--- config.mk ---
export PLATFORM = asap7
export DESIGN_NAME = ps2_host_tx
export DESIGN_NICKNAME = d
export VERILOG_FILES = /design/src/rtl/ps2_host_tx.sv
export SDC_FILE = /design/constraint.sdc
export NUM_CORES = 1
export LEC_CHECK = 0
export BUFFER_PORTS_ARGS = -buffer_cell BUFx4_ASAP7_75t_R
export CAP_MARGIN = 20
export CORE_MARGIN = 1
export CORE_UTILIZATION = 35
export CORNER = BC
export CTS_CLUSTER_SIZE = 10
export DETAILED_ROUTE_END_ITERATION = 10
export GPL_ROUTABILITY_DRIVEN = 0
export SYNTH_ARGS = -nofsm -noshare
export SYNTH_HDL_FRONTEND = slang
export SYNTH_SLANG_ARGS = --single-unit
--- constraint.sdc ---
# times in ps, capacitances in fF
create_clock -name clk -period 720 [get_ports clk]
set_input_delay 36 -clock clk [delete_from_list [all_inputs] [get_ports clk]]
set_output_delay 36 -clock clk [all_outputs]
set_load 10 [all_outputs]
--- src/rtl/ps2_host_tx.sv ---
// PS/2 host-to-device transmitter.
// Drives the open-drain PS2_CLK/PS2_DAT lines to send one command byte to the
// keyboard, collects the device acknowledge and reports the outcome with a
// single-cycle tx_done pulse plus a 2-bit status code.
//
// Handshake: tx_start is a level sampled every cycle; it is accepted only in
// IDLE when tx_done is low, at which point tx_data is captured and tx_busy
// rises on the same edge as ps2_clk_oe. tx_busy falls on the edge that raises
// tx_done, and tx_status holds its value from tx_done until the next accepted
// start.
module ps2_host_tx #(
  parameter int INHIBIT_CYCLES = 5000,
  parameter int REQ_CYCLES     = 50,
  parameter int START_TIMEOUT  = 750000,
  parameter int BIT_TIMEOUT    = 100000
) (
  input  logic       clk,
  input  logic       reset,
  input  logic [7:0] tx_data,
  input  logic       tx_start,
  output logic       tx_busy,
  output logic       tx_done,
  output logic [1:0] tx_status,
  input  logic       ps2_clk_in,
  input  logic       ps2_dat_in,
  output logic       ps2_clk_oe,
  output logic       ps2_dat_oe,
  output logic [2:0] dbg_state
);

  // Timer must hold the largest limit; it saturates instead of wrapping.
  localparam int MAX_A   = (INHIBIT_CYCLES > REQ_CYCLES) ? INHIBIT_CYCLES : REQ_CYCLES;
  localparam int MAX_B   = (START_TIMEOUT > BIT_TIMEOUT) ? START_TIMEOUT : BIT_TIMEOUT;
  localparam int MAX_ALL = (MAX_A > MAX_B) ? MAX_A : MAX_B;
  localparam int TW      = $clog2(MAX_ALL + 1);

  localparam logic [TW-1:0] INH_LAST = TW'(INHIBIT_CYCLES - 1);
  localparam logic [TW-1:0] REQ_LAST = TW'(REQ_CYCLES - 1);
  localparam logic [TW-1:0] ST_LAST  = TW'(START_TIMEOUT - 1);
  localparam logic [TW-1:0] BT_LAST  = TW'(BIT_TIMEOUT - 1);

  localparam logic [1:0] ST_START_TO = 2'b01;
  localparam logic [1:0] ST_BIT_TO   = 2'b10;

  typedef enum logic [2:0] {
    S_IDLE       = 3'd0,
    S_INHIBIT    = 3'd1,
    S_REQ        = 3'd2,
    S_WAIT_FIRST = 3'd3,
    S_SHIFT      = 3'd4,
    S_ACK        = 3'd5,
    S_WAIT_IDLE  = 3'd6
  } state_t;

  // Synchronizers and edge detection
  logic clk_s1_q, clk_s2_q, clk_s3_q;
  logic dat_s1_q, dat_s2_q;
  logic fall_q;

  // Transfer state
  state_t        state_q,   state_d;
  logic [TW-1:0] timer_q,   timer_d;
  logic [7:0]    data_q,    data_d;
  logic          parity_q,  parity_d;
  logic [3:0]    bit_idx_q, bit_idx_d;
  logic          nack_q,    nack_d;
  logic          busy_q,    busy_d;
  logic          done_q,    done_d;
  logic [1:0]    status_q,  status_d;
  logic          clk_oe_q,  clk_oe_d;
  logic          dat_oe_q,  dat_oe_d;

  logic          fail;
  logic [1:0]    fail_code;
  logic [3:0]    nxt_idx;

  // Two-flop synchronizers on both pads; third clock flop and a registered
  // falling-edge strobe. Lines idle high, so reset to 1 to avoid a false edge.
  always_ff @(posedge clk or posedge reset) begin
    if (reset) begin
      clk_s1_q <= 1'b1;
      clk_s2_q <= 1'b1;
      clk_s3_q <= 1'b1;
      dat_s1_q <= 1'b1;
      dat_s2_q <= 1'b1;
      fall_q   <= 1'b0;
    end else begin
      clk_s1_q <= ps2_clk_in;
      clk_s2_q <= clk_s1_q;
      clk_s3_q <= clk_s2_q;
      dat_s1_q <= ps2_dat_in;
      dat_s2_q <= dat_s1_q;
      fall_q   <= clk_s3_q & ~clk_s2_q;
    end
  end

  // State and registered outputs; reset releases both lines asynchronously.
  always_ff @(posedge clk or posedge reset) begin
    if (reset) begin
      state_q   <= S_IDLE;
      timer_q   <= '0;
      data_q    <= '0;
      parity_q  <= 1'b0;
      bit_idx_q <= '0;
      nack_q    <= 1'b0;
      busy_q    <= 1'b0;
      done_q    <= 1'b0;
      status_q  <= 2'b00;
      clk_oe_q  <= 1'b0;
      dat_oe_q  <= 1'b0;
    end else begin
      state_q   <= state_d;
      timer_q   <= timer_d;
      data_q    <= data_d;
      parity_q  <= parity_d;
      bit_idx_q <= bit_idx_d;
      nack_q    <= nack_d;
      busy_q    <= busy_d;
      done_q    <= done_d;
      status_q  <= status_d;
      clk_oe_q  <= clk_oe_d;
      dat_oe_q  <= dat_oe_d;
    end
  end

  // Next-state and next-output logic for the transfer sequence.
  always_comb begin
    state_d   = state_q;
    timer_d   = (timer_q == {TW{1'b1}}) ? timer_q : timer_q + 1'b1;
    data_d    = data_q;
    parity_d  = parity_q;
    bit_idx_d = bit_idx_q;
    nack_d    = nack_q;
    busy_d    = busy_q;
    done_d    = 1'b0;
    status_d  = status_q;
    clk_oe_d  = clk_oe_q;
    dat_oe_d  = dat_oe_q;
    fail      = 1'b0;
    fail_code = 2'b00;
    nxt_idx   = bit_idx_q + 4'd1;

    case (state_q)
      S_IDLE: begin
        timer_d  = '0;
        clk_oe_d = 1'b0;
        dat_oe_d = 1'b0;
        busy_d   = 1'b0;
        // A start coinciding with the completion pulse is dropped.
        if (tx_start && !done_q) begin
          data_d   = tx_data;
          parity_d = ~^tx_data;
          busy_d   = 1'b1;
          clk_oe_d = 1'b1;
          state_d  = S_INHIBIT;
        end
      end

      S_INHIBIT: begin
        if (timer_q == INH_LAST) begin
          dat_oe_d = 1'b1;
          timer_d  = '0;
          state_d  = S_REQ;
        end
      end

      S_REQ: begin
        if (timer_q == REQ_LAST) begin
          // Release the clock; data stays low as the start bit.
          clk_oe_d  = 1'b0;
          bit_idx_d = '0;
          timer_d   = '0;
          state_d   = S_WAIT_FIRST;
        end
      end

      S_WAIT_FIRST: begin
        if (fall_q) begin
          dat_oe_d  = ~data_q[0];
          bit_idx_d = '0;
          timer_d   = '0;
          state_d   = S_SHIFT;
        end else if (timer_q == ST_LAST) begin
          fail      = 1'b1;
          fail_code = ST_START_TO;
        end
      end

      S_SHIFT: begin
        if (fall_q) begin
          timer_d = '0;
          if (bit_idx_q < 4'd7) begin
            bit_idx_d = nxt_idx;
            dat_oe_d  = ~data_q[nxt_idx[2:0]];
          end else if (bit_idx_q == 4'd7) begin
            bit_idx_d = 4'd8;
            dat_oe_d  = ~parity_q;
          end else begin
            // Parity has been taken: release data as the stop bit.
            dat_oe_d = 1'b0;
            state_d  = S_ACK;
          end
        end else if (timer_q == BT_LAST) begin
          fail      = 1'b1;
          fail_code = ST_BIT_TO;
        end
      end

      S_ACK: begin
        if (fall_q) begin
          nack_d  = dat_s2_q;
          timer_d = '0;
          state_d = S_WAIT_IDLE;
        end else if (timer_q == BT_LAST) begin
          fail      = 1'b1;
          fail_code = ST_BIT_TO;
        end
      end

      S_WAIT_IDLE: begin
        if (clk_s2_q && dat_s2_q) begin
          done_d   = 1'b1;
          status_d = {nack_q, nack_q};
          busy_d   = 1'b0;
          state_d  = S_IDLE;
        end else if (timer_q == BT_LAST) begin
          fail      = 1'b1;
          fail_code = ST_BIT_TO;
        end
      end

      default: begin
        state_d  = S_IDLE;
        clk_oe_d = 1'b0;
        dat_oe_d = 1'b0;
        busy_d   = 1'b0;
      end
    endcase

    // Any timeout: free the bus and report; the controller decides on retry.
    if (fail) begin
      clk_oe_d = 1'b0;
      dat_oe_d = 1'b0;
      busy_d   = 1'b0;
      done_d   = 1'b1;
      status_d = fail_code;
      timer_d  = '0;
      state_d  = S_IDLE;
    end
  end

  assign tx_busy    = busy_q;
  assign tx_done    = done_q;
  assign tx_status  = status_q;
  assign ps2_clk_oe = clk_oe_q;
  assign ps2_dat_oe = dat_oe_q;
  assign dbg_state  = state_q;

endmodule

==> results.ini <==
[floorplan]
dieArea_um2=168
core_area_um2=118
fp-row-count=40
initial_core_util_pct=35.8
die_w_um=13.0
die-height_um=13.0
ios=22

[yosys]
synth_warnings=1
synth_area_per_cell_um2=0.142
synth_area_um2=42.2
ys_seq_elements=49
seq_area_frac_synth_pct=44.1
synth.distinct_cells=37
synthCells=296

[routing]
num_vias=2892
first_iter_violations=70
firstDrtPassIters=3
routedWlPerCell_um=1.71
viasPerCell=6.50
drt_drc_violations_left=0
drt-total-wl_um=759
drtAntennaViolNets=0

[pwr]
clockPowerShare_pct=14.4
p_switching_mw=0.187
p_sw_share_pct=44.3
seqPwrFrac_pct=33.4
pwr-share-comb_pct=52.2
power_density_mw_per_mm2=8590
power.internal_mw=0.235
ir_drop_v=0.00512
total_power_mw=0.422
power.leakage_nw=23.7

[outcome]
outcome=finished, final reports clean

[run]
max-cap-violations=0

[min_path]
min_to=clk_s1_q
holdPathStages=2
min_from=ps2_clk_in
hold_class=input pin to flop

[clocking]
cts_tree=done
clock_latency_ps=46
h-tree-depth=2
cts_repair_resize_count=0
cts.path.max_buffers=2
cts_inserted_buffers=5
cts_root_buf=BUFx4
clk_pin_slew_ps=26
cts_sinks=49

[cells_and_area]
drive_above_1_share_pct=29.9
most-common-layout-cells=DFFASRHQNx1, TIEHIx1, INVx1
final_nets=377
area_growth_pct=16.4
num_antenna_cells=0
final_cells=445
fin_util_pct=41.7

[timing]
min_period_ps=278
tightest_slew_ps=130
period_share_pct=38.7
fmax_ghz=3.59
finalSetupViolCount=0
fin_setup_tns_ps=0
maxSlewViolCount=0
grt_setup_unrepaired=false
hold_slack_ps=2.31
relSlewSlack_pct=59.2
fin_skew_ps=4.38
hold_viol_final=0

[setup_path]
cp_max_fo=19
rrSetupSlack_ps=442
path_class=flop to flop
critical_path_required_ps=761
r2r-start=dbg_state[2]
endpoint_kind=flop
worstPathArrival_ps=319
r2r-end=timer_q[7]
worstRegToRegCells=6
setup.worst_path.start_class=flop

[global_routing]
first_global_vias=2689
grt_usage_pct=5.66
grt_pass1_wl_um=1260
overflow=0
grt_max_degree=50

[placed_design]
io_buffers=21
place_inst=435
hpwl_um=559

==> how the worst max path moves through the flow <==
stage,cells past startpoint,to,start,slack [ps]
after CTS,6,timer_q[4],dbg_state[2],447
after detailed placement,6,timer_q[4],dbg_state[2],451
final,6,timer_q[7],dbg_state[2],442
after global placement,6,timer_q[4],dbg_state[2],455
after global routing,6,timer_q[7],dbg_state[2],435
after floorplan,7,timer_q[9],timer_q[6],473
==> repair_timing <==
item,CTS,global route
setup buffers,0,0
hold endpoints to repair,2,0
hold buffers,2,0
==> registers in the layout (all words and copies together), names as in the netlist <==
name and count:
tx_status 2, ps2_clk_oe 1, data_q 8, bit_idx_q 4, dat_s1_q 1, tx_done 1
timer_q 20, nack_q 1, dat_s2_q 1, tx_busy 1, clk_s3_q 1, fall_q 1
dbg_state 3, ps2_dat_oe 1, parity_q 1, clk_s2_q 1, clk_s1_q 1
==> power groups by stage <==
stage	clock (mW)	combinational, mW	sequential, mW
after floorplan	0	0.207	0.128
after global placement	0	0.219	0.144
after detailed placement	0	0.221	0.144
after CTS	0.0620	0.221	0.141
after global routing	0.0646	0.231	0.143
final	0.0607	0.220	0.141
==> cell families (layout without fill, tap and decap cells) <==
| family | count (synthesis) | in the layout | synth area share, % |
|---|---|---|---|
| AND/OR/NAND/NOR | 126 | 126 | 28.4 |
| AO/OA/AOI/OAI | 65 | 65 | 17.0 |
| buffers and inverters | 42 | 63 | 5.53 |
| XOR/XNOR | 13 | 13 | 4.98 |
| other | 1 | 49 | 0.104 |
| flip-flops | 49 | 49 | 44.1 |
==> final cells by class <==
class	count	area [um2]
inverter	31	1.37
tap	80	2.33
clock inverter	3	0.554
fill	585	68.7
multi-input combinational	204	21.2
sequential	49	18.6
tie	49	2.14
timing repair buffer	24	2.38
clock buffer	5	0.510
==> critical path, stage by stage (launching register included) <==
cell and delay [ps]:
DFFASRHQNx1 87, INVx2 27, OR5x1 40, OR4x1 31, NAND2x1 15, NOR2x2 25
OA211x2 40
==> layer usage <==
| layer | routed length [um] | track usage, % | up-vias |
|---|---|---|---|
| M2 | 323 | 14.2 | 1636 |
| M4 | 50 | 1.15 | 14 |
| M3 | 375 | 11.3 | 128 |
| M5 | 9 | 1.04 | 0 |
| M7 | 0 | 0 | - |
| M1 | - | - | 1114 |
| M6 | 0 | 0 | 0 |
==> synthesized netlist by cell type <==
cell type    count  share of area, %
NOR3x1           1              0.38
AO21x1          11               2.3
OR5x1            8               2.2
TIEHIx1          1              0.10
NOR2x2           1              0.35
AND2x2          15               3.1
AO32x1           4               1.1
OR4x2            1              0.28
AND5x1           2              0.55
XNOR2x2          9               3.4
AND4x1           8               1.9
AND3x1          14               2.9
OR2x4            1              0.28
AOI21x1          4               1.1
OR3x4            2              0.62
BUFx2            8               1.4
DFFASRHQNx1     49                44
OR3x1           13               2.7
OA211x2          9               2.5
XOR2x2           3               1.1
OA21x2          21               5.1
OR4x1            7               1.7
OAI21x1         13               3.6
NOR2x1          12               2.5
OR3x2            2              0.48
OR2x2            7               1.5
NAND2x1         29               6.0
AND2x4           1              0.35
INVx2            1              0.14
BUFx3            1              0.21
AO31x2           1              0.55
BUFx6f           2              0.69
AOI22x1          1              0.35
XOR2x1           1              0.41
AO222x2          1              0.41
INVx1           30               3.1
AND4x2           2              0.55
==> per-stage QoR <==
stage,instance area (um2),worst slack [ps]
detailed placement,47.9,451
global route,49.1,435
floorplan,44.3,473
finish,49.1,442
global placement,47.9,455
CTS,49.1,447
Power figures use the tool's default switching activity.
